**src/rtl/pulse_train_gen.sv**
```systemverilog
// Turns single-cycle event strobes into held pulses (HOLD_CYCLES high, GAP_CYCLES low),
// queueing extra events in a saturating counter. Optional macro: PULSE_TRAIN_GEN_RETRIG_EN.
module pulse_train_gen #(
  parameter int HOLD_CYCLES = 4,
  parameter int GAP_CYCLES  = 2,
  parameter int PEND_W      = 2
) (
  input  logic              clk,
  input  logic              reset,
  input  logic              ev_in,
  input  logic              clr_ovf,
  output logic              pulse_out,
  output logic              busy,
  output logic [PEND_W-1:0] pending,
  output logic              overflow,
  output logic              done
);

  localparam int MAX_HG = (HOLD_CYCLES > GAP_CYCLES) ? HOLD_CYCLES : GAP_CYCLES;
  localparam int TMAX   = (MAX_HG > 2) ? MAX_HG : 2;
  localparam int TW     = $clog2(TMAX);
  localparam bit NO_GAP = (GAP_CYCLES == 0);
  localparam logic [TW-1:0] HOLD_LAST = TW'(HOLD_CYCLES - 1);
  localparam logic [TW-1:0] GAP_LAST  = TW'((GAP_CYCLES > 0) ? GAP_CYCLES - 1 : 0);
  localparam logic [PEND_W-1:0] PEND_MAX = {PEND_W{1'b1}};

  typedef enum logic [1:0] {IDLE, HIGH, GAP} state_t;

  state_t            state_q, state_d;
  logic [TW-1:0]     timer_q, timer_d;
  logic [PEND_W-1:0] pend_q, pend_d;
  logic              ovf_q, ovf_d;
  logic              pulse_q, busy_q, done_q, done_d;
  logic              finish, queueEv, drop;

  // The timer counts down the cycles left in the current phase; zero marks its last cycle.
  always_comb begin
    state_d = state_q;
    timer_d = timer_q;
    pend_d  = pend_q;
    finish  = 1'b0;
    queueEv = 1'b0;
    drop    = 1'b0;

    case (state_q)
      IDLE: begin
        if (ev_in) begin
          state_d = HIGH;
          timer_d = HOLD_LAST;
        end
      end
      HIGH: begin
`ifdef PULSE_TRAIN_GEN_RETRIG_EN
        if (ev_in) begin
          timer_d = HOLD_LAST;
        end else
`endif
        if (timer_q != '0) begin
          timer_d = timer_q - TW'(1);
          queueEv = 1'b1;
        end else if (NO_GAP) begin
          finish = 1'b1;
        end else begin
          state_d = GAP;
          timer_d = GAP_LAST;
          queueEv = 1'b1;
        end
      end
      GAP: begin
        if (timer_q != '0) begin
          timer_d = timer_q - TW'(1);
          queueEv = 1'b1;
        end else begin
          finish = 1'b1;
        end
      end
      default: begin
        state_d = IDLE;
        timer_d = '0;
      end
    endcase

    // An event arriving in the final cycle cancels against the one being consumed.
    if (finish) begin
      if (pend_q != '0) begin
        state_d = HIGH;
        timer_d = HOLD_LAST;
        if (!ev_in) begin
          pend_d = pend_q - PEND_W'(1);
        end
      end else if (ev_in) begin
        state_d = HIGH;
        timer_d = HOLD_LAST;
      end else begin
        state_d = IDLE;
        timer_d = '0;
      end
    end

    if (queueEv && ev_in) begin
      if (pend_q == PEND_MAX) begin
        drop = 1'b1;
      end else begin
        pend_d = pend_q + PEND_W'(1);
      end
    end

    ovf_d = ovf_q;
    if (clr_ovf) begin
      ovf_d = 1'b0;
    end
    if (drop) begin
      ovf_d = 1'b1;
    end

    done_d = ((state_d == GAP) && (timer_d == '0)) ||
             (NO_GAP && (state_d == HIGH) && (timer_d == '0));
  end

  always_ff @(posedge clk or negedge reset) begin
    if (!reset) begin
      state_q <= IDLE;
      timer_q <= '0;
      pend_q  <= '0;
      ovf_q   <= 1'b0;
      pulse_q <= 1'b0;
      busy_q  <= 1'b0;
      done_q  <= 1'b0;
    end else begin
      state_q <= state_d;
      timer_q <= timer_d;
      pend_q  <= pend_d;
      ovf_q   <= ovf_d;
      pulse_q <= (state_d == HIGH);
      busy_q  <= (state_d != IDLE);
      done_q  <= done_d;
    end
  end

  assign pulse_out = pulse_q;
  assign busy      = busy_q;
  assign pending   = pend_q;
  assign overflow  = ovf_q;
  assign done      = done_q;

endmodule

```
**config.mk**
```make
export PLATFORM = ihp-sg13g2
export DESIGN_NAME = pulse_train_gen
export DESIGN_NICKNAME = d
export VERILOG_FILES = /design/src/rtl/pulse_train_gen.sv
export SDC_FILE = /design/constraint.sdc
export NUM_CORES = 1
export LEC_CHECK = 0
export ABC_AREA = 1
export BUFFER_PORTS_ARGS = -buffer_cell sg13g2_buf_2
export CAP_MARGIN = 30
export CORE_AREA = 24 24 87 90
export CTS_CLUSTER_DIAMETER = 40
export DETAILED_ROUTE_END_ITERATION = 12
export DIE_AREA = 0 0 111 114
export GPL_ROUTABILITY_DRIVEN = 0
export GPL_TIMING_DRIVEN = 1
export SYNTH_ARGS = -nofsm -noshare
export SYNTH_HDL_FRONTEND = slang
export SYNTH_SLANG_ARGS = --single-unit
```
**constraint.sdc**
```tcl
create_clock -name clk -period 0.95 [get_ports clk]
set_clock_uncertainty 0.05 [all_clocks]
set_input_delay 0.0475 -clock clk [delete_from_list [all_inputs] [get_ports clk]]
set_output_delay 0.0475 -clock clk [all_outputs]
set_load 0.05 [all_outputs]
```
Yosys cells after proc, flatten, opt, wreduce, memory -nomap -nowiden
Cells that the tools add are included.
Widths: inputs -> output; s select.

cells by class
  magnitude comparators = 0
  shift operators = 0
  bitwise gates (word level) = 0
  mux-type cells = 26
  equal/unequal tests = 5
  multiply operators = 0
  reductions and logical operators = 8
  add/subtract/negate cells = 3
  div/mod/pow operators = 0

operators with widths
  operator             number
  $mux 2               14
  $pmux 2 s3           2
  $mux 1               9
  $reduce_bool 2->1    4
  $eq 2x2->1 const B   3
  $eq 2x1->1 const B   2
  $logic_not 2->1      2
  $sub 2x1->2 const B  2
  $add 2x1->2 const B  1
  $logic_and 1x1->1    2
  $pmux 1 s2           1

word-level totals
  bits in registers = 10
  memory bits (read-only) = 0
  output and inout bits = 6
  input port bits = 4
  logic and storage cells = 49
  memory bits (writable) = 0
  memories kept = 0
  latch bits = 0

Logic depth before layout (Yosys ltp)
Gate-level depths: netlist of run 1.

  depth in word-level cells = 6
  depth in mapped cells = 8
  gate-level depth less buffers = 8

Worst setup path after synthesis of run 1
OpenSTA, ideal clock, no wires.

  path kind = register -> register
  start = register state_q[0]
  end = register done_q (netlist: done)
  arrival = 770 ps
  period minus slack after synthesis = 940 ps
  slack = 10 ps
  setup time = 121 ps
  required time = 779 ps
  stages on the path, launching flop included = 7
  buffers on the path = 0
  cells stage by stage = dfrbpq_1 > nor2_2 > nand2_1 > nor2_1 > nor2b_1 > nand2_1 > nor2_1

on the way
  cells in the longest elaborated chain, start to end = 5
  elaborated cells between the ends (all ways) = 13
  those cells by class = eq/ne (3); mux (7); reduce/logical (3)

ends and longest elaborated chain
  what                                      line  source
  from (decl)                               29    state_t state_q, state_d;
  from (signal assigned)                    130   state_q <= state_d;
  $eq 2x2->1, or another cell as far along  45    case (state_q)
  $pmux 2 s3 or $mux 1 (tied branches)      45
  $mux 2 *                                  84    if (finish) begin
  named net timer_d[0]                      30    logic [TW-1:0] timer_q, timer_d;
  $logic_not 2->1 *                         116   done_d = ((state_d == GAP) && (timer_d == '0)) ||
  $logic_and 1x1->1 *                       116
  named net done_d                          33    logic pulse_q, busy_q, done_q, done_d;
  to (signal assigned)                      136   done_q <= done_d;
  to (decl)                                 33

The timed path passes the listed nets; every way through them passes the cells marked *.
A chain may end at the register's enable or synchronous reset.

Worst setup path after layout of run 1
  start = register state_q[1]
  end = register pend_q[0] (netlist: pending[0])

on the way
  cells in the longest elaborated chain, start to end = 5
  elaborated cells between the ends (all ways) = 8
  those cells by class = eq/ne (2); mux (5); reduce/logical (1)

ends and longest elaborated chain
  what                  line  source
  $eq 2x2->1            45
  $mux 1                45
  $mux 2                84
  $mux 2                101   if (pend_q == PEND_MAX) begin
  $mux 2 *              100   if (queueEv && ev_in) begin
  named net pend_d[0]   31    logic [PEND_W-1:0] pend_q, pend_d;
  to (signal assigned)  132   pend_q <= pend_d;
  to (decl)             31

Marked as above.

==> metrics.md, run 1 <==
| Metric | Value |
|---|---|
| Pleak | `177 nW` |
| Max Root-Sink Buffers | `2` |
| Max stage delay cell, worst path | `dfrbpq_2` |
| Largest family of logic cells by synthesized area | `simple AND/OR/NAND/NOR gates` |
| Max rail drop VDD | `4.34 mV` |
| DR vias/cell | `5.21` |
| Crit. End Element | `flop` |
| Vias in the first global route | `403` |
| Nets | `77` |
| Fin. max-slew vios | `0` |
| Initial antenna violation count | `0` |
| XOR/XNOR Fraction of Synth Area | `0%` |
| Skew-Pair Late Insertion Delay | `160 ps` |
| Routed vias | `375` |
| Placed Cells incl. Taps | `68` |
| DRT Wirelength | `1440 um` |
| CP max stage delay | `230 ps` |
| Pins over their fanout limit | `0` |
| Hold Startpoint | `clr_ovf` |
| Crit path cell chain | `inv_4 > nor2_2 > nand2_2 > nand2_2 > nand2_1 > nand2_1 > nand2_1 > nand2_1` |
| Commonest cells post-synth | `nand2_1 (15), dfrbpq_1 (9), inv_1 (6)` |
| Status | `completed` |
| Slew headroom | `94.9%` |
| CP Max Fanout | `4` |
| CTS Buf Count | `3` |
| Drt drc | `0` |
| Warnings from Yosys | `1` |
| Hold path cells | `3` |
| Syn-to-layout area delta | `15.9%` |
| CTS tree | `done` |
| Multiplexer share of the synthesized area | `0%` |
| Area of the die | `12700 um^2` |
| Placed cell area | `931 um^2` |
| Fin. Hold Viols | `0` |
| Post-route cell area | `967 um^2` |
| Core box area | `3800 um^2` |
| RSZ-0062 raised after global routing | `no` |
| Largest net degree at the start of global routing | `7` |
| CTS HTree Levels | `1` |
| Metal2 WL | `743 um` |
| Syn nets | `61` |
| Gr ovfl total | `0` |
| R2R cell count | `8` |
| Starting DRT DRC Count | `45` |
| Cell family with most CP delay | `simple AND/OR/NAND/NOR gates` |
| Sequential Area | `445 um^2` |
| Worst R2R End | `pending[0]` |
| Crit path kind | `reg2reg` |
| Dominant cells by area after synthesis | `dfrbpq_1 (53%), nand2_1 (13%), o21ai_1 (5.4%)` |
| FILL cells | `286` |
| Bufs and invs on worst path | `1` |
| Worst-Margin Slew | `127 ps` |
| Row count | `16` |
| Most numerous cell in the Yosys netlist | `nand2_1` |
| Number of max-cap violations | `0` |
| Synth Flop Type | `dfrbpq_1` |
| Metal4 WL post-DR | `28 um` |
| PwrDens | `1580 nW/um^2` |
| Flop-to-flop setup slack | `90 ps` |
| Crit path from | `state_q[1]` |
| Gr usage total | `1.78%` |
| Mapped cell area | `835 um^2` |
| Setup slack after layout | `86.0 ps` |
| Boundary Pins | `10` |
| Layout cell share with drive strength beyond 1 | `27.8%` |
| Worst reg2reg path startpoint | `state_q[1]` |
| Hold EP | `overflow` |
| Routed Antenna Nets | `0` |
| Tmin final | `864 ps` |
| Min Hold Slack | `29.2 ps` |
| Diode count | `0` |
| IO Port Bufs | `9` |
| Initial cell density of the core | `21.9%` |
| Root Buffer Master | `buf_2` |
| Final setup fails | `0` |
| Tcrit/Tclk final | `90.9%` |
| Well tap count | `0` |
| Unique masters post-synth | `14` |
| Most used cell, CP | `nand2_1` |
| Mean Syn Cell Area | `14.6 um^2` |
| Hold Crit Class | `in2reg` |
| Post-synthesis compound-gate area fraction | `5.43%` |
| Post-Syn Instances | `57` |
| Routed len/inst | `20.0 um` |
| Critical path data arrival time | `860 ps` |
| First-pass DRT Iterations | `2` |
| Die W | `111 um` |
| Post-CTS Setup Inserts | `0` |
| Sequential area share after synthesis | `52.8%` |
| First-pass GRT wire length | `2330 um` |
| Synth top area share | `52.8%` |
| Synth area leader | `dfrbpq_1` |
| Clock-pin slew on the worst setup and hold paths | `60 ps` |
| Multi-input gate area | `350 um^2` |
| Simple-Gate Fraction of Synth Area | `36.5%` |
| DIE HEIGHT | `114 um` |
| WP data required | `940 ps` |
| CP startpoint kind | `flop` |
| Placed wire-length estimate | `1170 um` |
| Final std cells w/o fill | `72` |
| Metal3 WL | `667 um` |
| Number of synthesized register bits | `9` |
| Peak Freq | `1.16 GHz` |
| Number of clock sinks | `9` |
| Setup TNS | `0 ps` |
| DP Worst Slack | `81.6 ps` |
==> flip-flops by register name, summed over array words and instances, names as in the netlist <==
signal and cells:
pending 2, state_q 2, timer_q 2, busy 1
done 1, overflow 1
==> where the power goes <==
group	switching [mW]	total, mW	internal (mW)
Combinational	0.389	0.579	0.190
Clock	0.0831	0.149	0.0659
Sequential	0.0779	0.800	0.722
==> area by class of cell <==
type,count,area share [%]
clock buffer,3,2.81
clock inverter,1,0.563
inverter,7,4.50
multi-input combinational,41,36.2
sequential,9,46.0
timing repair buffer,11,9.94
==> metrics by stage <==
| stage | total power [mW] | utilization [%] |
|---|---|---|
| floorplan | 1.23 | - |
| global placement | 1.37 | 24.5 |
| detailed placement | 1.39 | 24.5 |
| CTS | 1.53 | 25.3 |
| global route | 1.63 | 25.4 |
| finish | 1.53 | 25.4 |
==> how the worst max path moves through the flow <==
stage                             to  cells after the start
final                     pending[0]                      8
after global routing            done                      5
after CTS                 pending[0]                      8
after detailed placement  pending[0]                      8
after global placement          done                      6
after floorplan                 done                      6
==> placed cells by master (no fill, tap or decap), drive strengths merged <==
cell type / count
dfrbpq: 9
nor2b: 2
buf: 14
nand2b: 2
inv: 8
nand2: 18
nor3: 1
nor2: 6
nand3: 4
and2: 1
o21ai: 5
nand4: 2
==> kinds of logic (layout without fill, tap and decap cells) <==
| family | after synthesis | after routing |
|---|---|---|
| and+or+nand+nor | 36 | 36 |
| DFF | 9 | 9 |
| buffers and inverters | 7 | 22 |
| AOI/OAI and AO/OA | 5 | 5 |
==> repair_timing <==
action                                  in CTS  in global routing
gates resized for setup                      0                  2
endpoints found under the setup margin       0                  2
hold buffers                                 0                  0
==> per-layer routing <==
layer / track usage (%) / up-vias / part of all wire, %
Metal1: - / 218 / -
Metal2: 4.47 / 153 / 52
Metal5: 0 / - / 0
Metal3: 2.87 / 4 / 46
Metal4: 0 / 0 / 1.9
==> tightest hold or removal path, cell delays in order <==
cell      delay (ps)
buf_2             50
nand2b_1          60
nand2_1           40
(Power assumes the default switching activity.)
==> run 2, diff against run 1 <==
--- a/config.mk
+++ b/config.mk
@@ -6,6 +6,7 @@
 export NUM_CORES = 1
 export LEC_CHECK = 0
 export ABC_AREA = 1
+export ABC_CLOCK_PERIOD_IN_PS = 950
 export BUFFER_PORTS_ARGS = -buffer_cell sg13g2_buf_2
 export CAP_MARGIN = 30
 export CORE_AREA = 24 24 87 90
==> constraint.sdc (replaced) <==
create_clock -name clk -period 0.95 [get_ports clk]
set_clock_uncertainty 0.05 [all_clocks]
set_input_delay 0.1425 -clock clk [delete_from_list [all_inputs] [get_ports clk]]
set_output_delay 0.1425 -clock clk [all_outputs]
set_load 0.05 [all_outputs]
==> run 2 against run 1 <==
  * Sequential power grew 2%
  * Clock power about the same
  * Sequential cell count is the same
  * Die area stayed put
  * Critical path type unchanged
  * Combinational power decreased by 1%
  * Sequential share of layout area rose by 0.27 points
  * Non-clock buffer count fell by 1
  * Critical path depth unchanged
  * First-iteration DRC count increased by 4.4%
  * Core utilization hardly changed
  * Largest cell class unchanged
  * Fmax increased by 0.29%
==> metrics.md, run 2 (synthesis results as in run 1) <==
| Metric | Value |
|---|---|
| Initial antenna violation count | `0 (unchanged)` |
| Internal | `0.982 mW (+0.40%)` |
| Hold Crit Class | `in2reg` |
| DRT Wirelength | `1460 um (+1.7%)` |
| DR top layer | `Metal3` |
| Post-route cell area | `965 um^2 (-0.19%)` |
| Row count | `16 (unchanged)` |
| CP startpoint kind | `flop` |
| IO Port Bufs | `9 (unchanged)` |
| Sw Share | `36.0% (-0.049 points)` |
| Metal4 WL post-DR | `0 um (-100%)` |
| Most frequent cells in the layout | `nand2_1 (15), buf_2 (12), inv_1 (7)` |
| Number of max-cap violations | `0 (unchanged)` |
| First-pass GRT wire length | `2420 um (+3.7%)` |
| Tcrit/Tclk final | `90.7% (-0.27 points)` |
| First-pass DRT Iterations | `2 (unchanged)` |
| Final std cells w/o fill | `71 (-1.4%)` |
| Most used cell, CP | `nand2_1` |
| Area of the die | `12700 um^2 (unchanged)` |
| Routed Antenna Nets | `0 (unchanged)` |
| Largest net degree at the start of global routing | `7 (unchanged)` |
| FILL cells | `283 (-1.0%)` |
| Commonest non-fill, non-tap cell in the layout | `nand2_1` |
| Hold path cells | `3 (unchanged)` |
| Crit path kind | `reg2reg` |
| Peak Freq | `1.16 GHz (+0.29%)` |
| Starting DRT DRC Count | `47 (+4.4%)` |
| Flop-to-flop setup slack | `90 ps (about the same)` |
| CP max stage delay | `220 ps (about the same)` |
| Gr ovfl total | `0 (unchanged)` |
| Placed cell area | `924 um^2 (-0.78%)` |
| CTS tree | `done` |
| Placed Cells incl. Taps | `67 (-1.5%)` |
| Hold EP | `overflow` |
| Nets | `76 (-1.3%)` |
| Pins over their fanout limit | `0 (unchanged)` |
| Boundary Pins | `10 (unchanged)` |
| Fin. max-slew vios | `0 (unchanged)` |
| Logic pwr share | `37.4% (-0.5 points)` |
| Placed wire-length estimate | `1170 um (-0.58%)` |
| Routed len/inst | `20.6 um (+3.2%)` |
| DIE HEIGHT | `114 um (unchanged)` |
| Root Buffer Master | `buf_2` |
| Setup TNS | `0 ps (unchanged)` |
| CTS Buf Count | `3 (unchanged)` |
| Syn-to-layout area delta | `15.7%` |
| Crit. End Element | `flop` |
| Critical path data arrival time | `850 ps (about the same)` |
| Switching Power | `0.551 mW (+0.18%)` |
| PwrDens | `1590 nW/um^2 (+0.51%)` |
| Worst reg2reg path startpoint | `state_q[1]` |
| Gr usage total | `1.83% (+0.049 points)` |
| RSZ-0062 raised after global routing | `no` |
| Worst R2R End | `pending[0]` |
| Fin. Hold Viols | `0 (unchanged)` |
| Worst-Margin Slew | `139 ps (+11.6 ps)` |
| Pleak | `178 nW (+0.69%)` |
| CTS HTree Levels | `1 (unchanged)` |
| Metal2 WL | `759 um (+2.2%)` |
| Routed vias | `392 (+4.5%)` |
| Min Hold Slack | `128 ps (+98.5 ps)` |
| Slew headroom | `94.5% (-0.46 points)` |
| DR vias/cell | `5.52 (+6.0%)` |
| Seq pwr share | `53.0% (+0.7 points)` |
| Max stage delay cell, worst path | `dfrbpq_2` |
| Crit path cell chain | `inv_4 > nor2_2 > nand2_2 > nand2_2 > nand2_1 > nand2_1 > nand2_1 > nand2_1` |
| CP Max Fanout | `4 (unchanged)` |
| Max rail drop VDD | `5.21 mV (+20%)` |
| Hold Startpoint | `clr_ovf` |
| Metal3 WL | `704 um (+5.5%)` |
| Skew-Pair Late Insertion Delay | `150 ps (about the same)` |
| Max Root-Sink Buffers | `2 (unchanged)` |
| Core box area | `3800 um^2 (unchanged)` |
| Tmin final | `861 ps (-2.53 ps)` |
| Final setup fails | `0 (unchanged)` |
| Number of clock sinks | `9 (unchanged)` |
| Status | `completed` |
| Cts hold-fix bufs | `0 (unchanged)` |
| WP data required | `940 ps (about the same)` |
| Crit path from | `state_q[1]` |
| Clock-pin slew on the worst setup and hold paths | `60 ps (about the same)` |
| R2R cell count | `8 (unchanged)` |
| Drt drc | `0 (unchanged)` |
| Clock power frac | `9.6% (-0.2 points)` |
| Final core occ | `25.4% (-0.048 points)` |
| Well tap count | `0 (unchanged)` |
| Vias in the first global route | `413 (+2.5%)` |
| Layout cell share with drive strength beyond 1 | `31.0% (+3.2 points)` |
| Die W | `111 um (unchanged)` |
| Initial cell density of the core | `21.9% (unchanged)` |
| Diode count | `0 (unchanged)` |
run 2: worst max path at each step:
stage	end	cells after the start
2_1_floorplan	done	6
3_3_place_gp	pending[0]	8
4_1_cts	pending[0]	8
6_report	pending[0]	8
5_1_grt	pending[0]	8
3_5_place_dp	pending[0]	8
run 2: power by group through the flow:
stage                     clock network [mW]  registers [mW]  logic, mW
after floorplan                            0           0.935      0.291
after global placement                     0           0.807      0.572
after detailed placement                   0           0.813      0.572
after CTS                              0.152           0.806      0.572
after global routing                   0.167           0.831      0.640
final                                  0.147           0.813      0.573
run 2: area by class of cell:
| type | count | area, um^2 | share of cell area [%] |
|---|---|---|---|
| clock inverters | 1 | 5.44 | 0.564 |
| inverters | 7 | 43.5 | 4.51 |
| repair buffers | 10 | 88.9 | 9.21 |
| clock buffers | 3 | 27.2 | 2.82 |
| multi-input cells | 41 | 354 | 36.7 |
| flip-flops and latches | 9 | 446 | 46.2 |
run 2: timing repair:
item / 4_1_cts / 5_1_grt
endpoints found under the setup margin: 0 / 2
resized for setup: 0 / 4
setup buffers: 0 / 0
run 2: through the flow:
step	setup WS [ps]	total power, mW
after detailed placement	75.7	1.39
after floorplan	9.50	1.23
after CTS	56.4	1.53
after global placement	92.6	1.38
after global routing	12.4	1.64
final	88.5	1.53
run 2: metal layers:
layer,global-route usage [%],vias to the layer above
Metal5,0,-
Metal4,0,0
Metal3,3.10,0
Metal2,4.40,177
Metal1,-,215
run 2: worst max-delay path, delay by kind of cell, from the launching register on:
family,cells,cell delay (ps)
DFF,1,220
and+or+nand+nor,7,440
buffers and inverters,1,30
==> run 3, diff against run 2 <==
--- a/config.mk
+++ b/config.mk
@@ -5,7 +5,6 @@
 export SDC_FILE = /design/constraint.sdc
 export NUM_CORES = 1
 export LEC_CHECK = 0
-export ABC_AREA = 1
 export ABC_CLOCK_PERIOD_IN_PS = 950
 export BUFFER_PORTS_ARGS = -buffer_cell sg13g2_buf_2
 export CAP_MARGIN = 30
==> run 3 against run 2 <==
  * Design area is 21% higher
  * Global-route usage is 0.28 points higher
  * Clock power is 3% higher
  * Synthesized cell count is 12% higher
  * Register-to-register slack worse by 20 ps
  * Clock-buffer cell count stayed put
  * Sequential power is 0.6% higher
  * Worst setup slack worse by 23 ps
  * Sequential cell count stayed put
==> metrics.md, run 3 <==
| Metric | Value |
|---|---|
| Status | `completed` |
| Syn-to-layout area delta | `20.7%` |
| Hold Startpoint | `clr_ovf` |
| Crit path kind | `reg2reg` |
| Critical path data arrival time | `880 ps (+30 ps)` |
| Largest net degree at the start of global routing | `9 (+2)` |
| Unique masters post-synth | `20 (+6)` |
| Fin. Hold Viols | `0 (unchanged)` |
| CTS tree | `done` |
| Initial cell density of the core | `25.4% (+3.4 points)` |
| Diode count | `0 (unchanged)` |
| Commonest non-fill, non-tap cell in the layout | `buf_1` |
| RSZ-0062 raised after global routing | `no` |
| CTS HTree Levels | `1 (unchanged)` |
| R2R cell count | `5 (-3)` |
| WP data required | `940 ps (about the same)` |
| Tmin final | `885 ps (+23.4 ps)` |
| Setup slack after layout | `65.1 ps (-23.4 ps)` |
| Well tap count | `0 (unchanged)` |
| CTS Buf Count | `3 (unchanged)` |
| Crit. End Element | `flop` |
| XOR/XNOR Fraction of Synth Area | `0% (unchanged)` |
| Hold EP | `overflow` |
| Cts hold-fix bufs | `0 (unchanged)` |
| Pins over their fanout limit | `0 (unchanged)` |
| Mean Syn Cell Area | `15.1 um^2 (+3.0%)` |
| Number of clock sinks | `9 (unchanged)` |
| Gr ovfl total | `0 (unchanged)` |
| CP max stage delay | `240 ps (+20 ps)` |
| Die W | `111 um (unchanged)` |
| Dominant cells by area after synthesis | `dfrbpq_1 (46%), o21ai_1 (8.5%), a21o_1 (7.9%)` |
| Most frequent cells in the layout | `buf_1 (14), buf_2 (13), o21ai_1 (9)` |
| Hold Crit Class | `in2reg` |
| Flop-to-flop setup slack | `70 ps (-20 ps)` |
| Boundary Pins | `10 (unchanged)` |
| Gr usage total | `2.11% (+0.28 points)` |
| Setup TNS | `0 ps (unchanged)` |
| Synth Flop Type | `dfrbpq_1` |
| Initial antenna violation count | `0 (unchanged)` |
| Post-synthesis compound-gate area fraction | `23.3% (+18 points)` |
| Mapped cell area | `965 um^2 (+16%)` |
| Worst R2R End | `overflow` |
| Vias in the first global route | `525 (+27%)` |
| Warnings from Yosys | `1 (unchanged)` |
| Synth area leader | `dfrbpq_1` |
| Multiplexer share of the synthesized area | `1.88% (+1.9 points)` |
| Final setup fails | `0 (unchanged)` |
| Synth top area share | `45.7% (-7.1 points)` |
| Worst reg2reg path startpoint | `timer_q[1]` |
| PwrDens | `1490 nW/um^2 (-6.0%)` |
| Placed wire-length estimate | `1390 um (+19%)` |
| Peak Freq | `1.13 GHz (-2.6%)` |
| Skew-Pair Late Insertion Delay | `160 ps (about the same)` |
| Post-route cell area | `1160 um^2 (+21%)` |
| Most used cell, CP | `o21ai_1` |
| Metal3 WL | `846 um (+20%)` |
| CP startpoint kind | `flop` |
| Number of max-cap violations | `0 (unchanged)` |
| Max stage delay cell, worst path | `dfrbpq_1` |
| First-pass DRT Iterations | `4 (+2)` |
| First-pass GRT wire length | `3010 um (+24%)` |
| Layout cell share with drive strength beyond 1 | `19.1% (-12 points)` |
| DP Worst Slack | `63.7 ps (-12.1 ps)` |
| Routed len/inst | `20.2 um (-1.9%)` |
| FILL cells | `268 (-5.3%)` |
| Sequential area share after synthesis | `45.7% (-7.1 points)` |
| Max Root-Sink Buffers | `2 (unchanged)` |
| Syn nets | `68 (+11%)` |
| Placed cell area | `1100 um^2 (+19%)` |
| Crit path cell chain | `nor2_2 > buf_1 > o21ai_1 > nand4_1 > o21ai_1` |
| DRT Wirelength | `1800 um (+23%)` |
| Drt drc | `0 (unchanged)` |
| Post-Syn Instances | `64 (+12%)` |
| Root Buffer Master | `buf_2` |
| Pleak | `167 nW (-6.2%)` |
| CP Max Fanout | `6 (+2)` |
| Fin. max-slew vios | `0 (unchanged)` |
| Max rail drop VDD | `6.77 mV (+30%)` |
| Slew headroom | `94.2% (-0.27 points)` |
| Metal2 WL | `947 um (+25%)` |
| Starting DRT DRC Count | `35 (-26%)` |
| Commonest cells post-synth | `dfrbpq_1 (9), o21ai_1 (9), a21o_1 (6)` |
| Number of synthesized register bits | `9 (unchanged)` |
| Row count | `16 (unchanged)` |
| Hold path cells | `2 (-1)` |
| DIE HEIGHT | `114 um (unchanged)` |
| Worst-Margin Slew | `146 ps (+6.80 ps)` |
| Tcrit/Tclk final | `93.1% (+2.5 points)` |
| Tot Pwr | `1.74 mW (+13%)` |
| Largest family of logic cells by synthesized area | `simple AND/OR/NAND/NOR gates` |
| Clock-pin slew on the worst setup and hold paths | `60 ps (about the same)` |
| DR vias/cell | `5.84 (+5.8%)` |
| Core box area | `3800 um^2 (unchanged)` |
| Nets | `94 (+24%)` |
| Routed Antenna Nets | `0 (unchanged)` |
| Metal4 WL post-DR | `7 um (+7 um)` |
| Simple-Gate Fraction of Synth Area | `23.5% (-13 points)` |
| IO Port Bufs | `9 (unchanged)` |
| Area of the die | `12700 um^2 (unchanged)` |
| Routed vias | `520 (+33%)` |
[run 3: cell count changes after synthesis, sizes merged, moves of 2 or more]
cell and delta:
a21o +6, a21oi +5, a22oi +2, buf +3, inv -2, nand2 -15, nand2b +3, nor2 -2
nor3 +3, o21ai +4
[run 3: layout make-up]
type | instances | area, um^2 | share of cell area [%]
multi-input combinational | 47 | 470 | 40.3
sequential | 9 | 443 | 38.0
timing repair buffer | 24 | 192 | 16.5
clock buffer | 3 | 27.2 | 2.34
inverter | 5 | 27.2 | 2.34
clock inverter | 1 | 5.44 | 0.467
[run 3: what timing repair did]
item,CTS,global route
gates resized for setup,0,0
endpoints found under the setup margin,0,1
setup buffers,0,4
[run 3: report_power, final]
| group | internal [mW] | total [mW] | switching [mW] |
|---|---|---|---|
| Sequential | 0.715 | 0.818 | 0.103 |
| Clock | 0.0660 | 0.151 | 0.0852 |
| Combinational | 0.316 | 0.770 | 0.454 |
[run 3: logic make-up after synthesis]
group | after synthesis
buffers and inverters | 8
AO/OA/AOI/OAI | 22
AND/OR/NAND/NOR | 24
multiplexers | 1
flip-flops | 9
[run 3: critical path, delay by kind of cell, from the launching register on]
family / cells / cell delay, ps
AO/OA/AOI/OAI: 2 / 160
AND/OR/NAND/NOR: 2 / 230
flip-flops: 1 / 240
buffers and inverters: 1 / 90
[run 3: worst max-delay path by stage]
stage	start	endpoint	slack, ps	depth (start not counted)
detailed placement	timer_q[1]	pending[0]	60	4
finish	timer_q[1]	overflow	70	5
global placement	timer_q[1]	pending[0]	70	4
CTS	timer_q[1]	pending[0]	50	4
global route	pending[1]	timer_q[0]	5	4
floorplan	state_q[0]	timer_q[1]	20	4
[run 3: stage by stage]
| step | utilization [%] | instances | hold WS (ps) |
|---|---|---|---|
| 2_1_floorplan | - | 64 | 174 |
| 3_3_place_gp | 29.0 | 81 | 228 |
| 3_5_place_dp | 29.0 | 81 | 233 |
| 4_1_cts | 29.9 | 85 | 68.6 |
| 5_1_grt | 30.6 | 89 | 71.2 |
| 6_report | 30.6 | 89 | 67.3 |
[run 3: metal layers]
metal | up-vias | share of wire [%] | track usage (%)
Metal2 | 239 | 53 | 5.40
Metal1 | 277 | - | -
Metal4 | 0 | 0.39 | 0
Metal3 | 4 | 47 | 3.32
Metal5 | - | 0 | 0
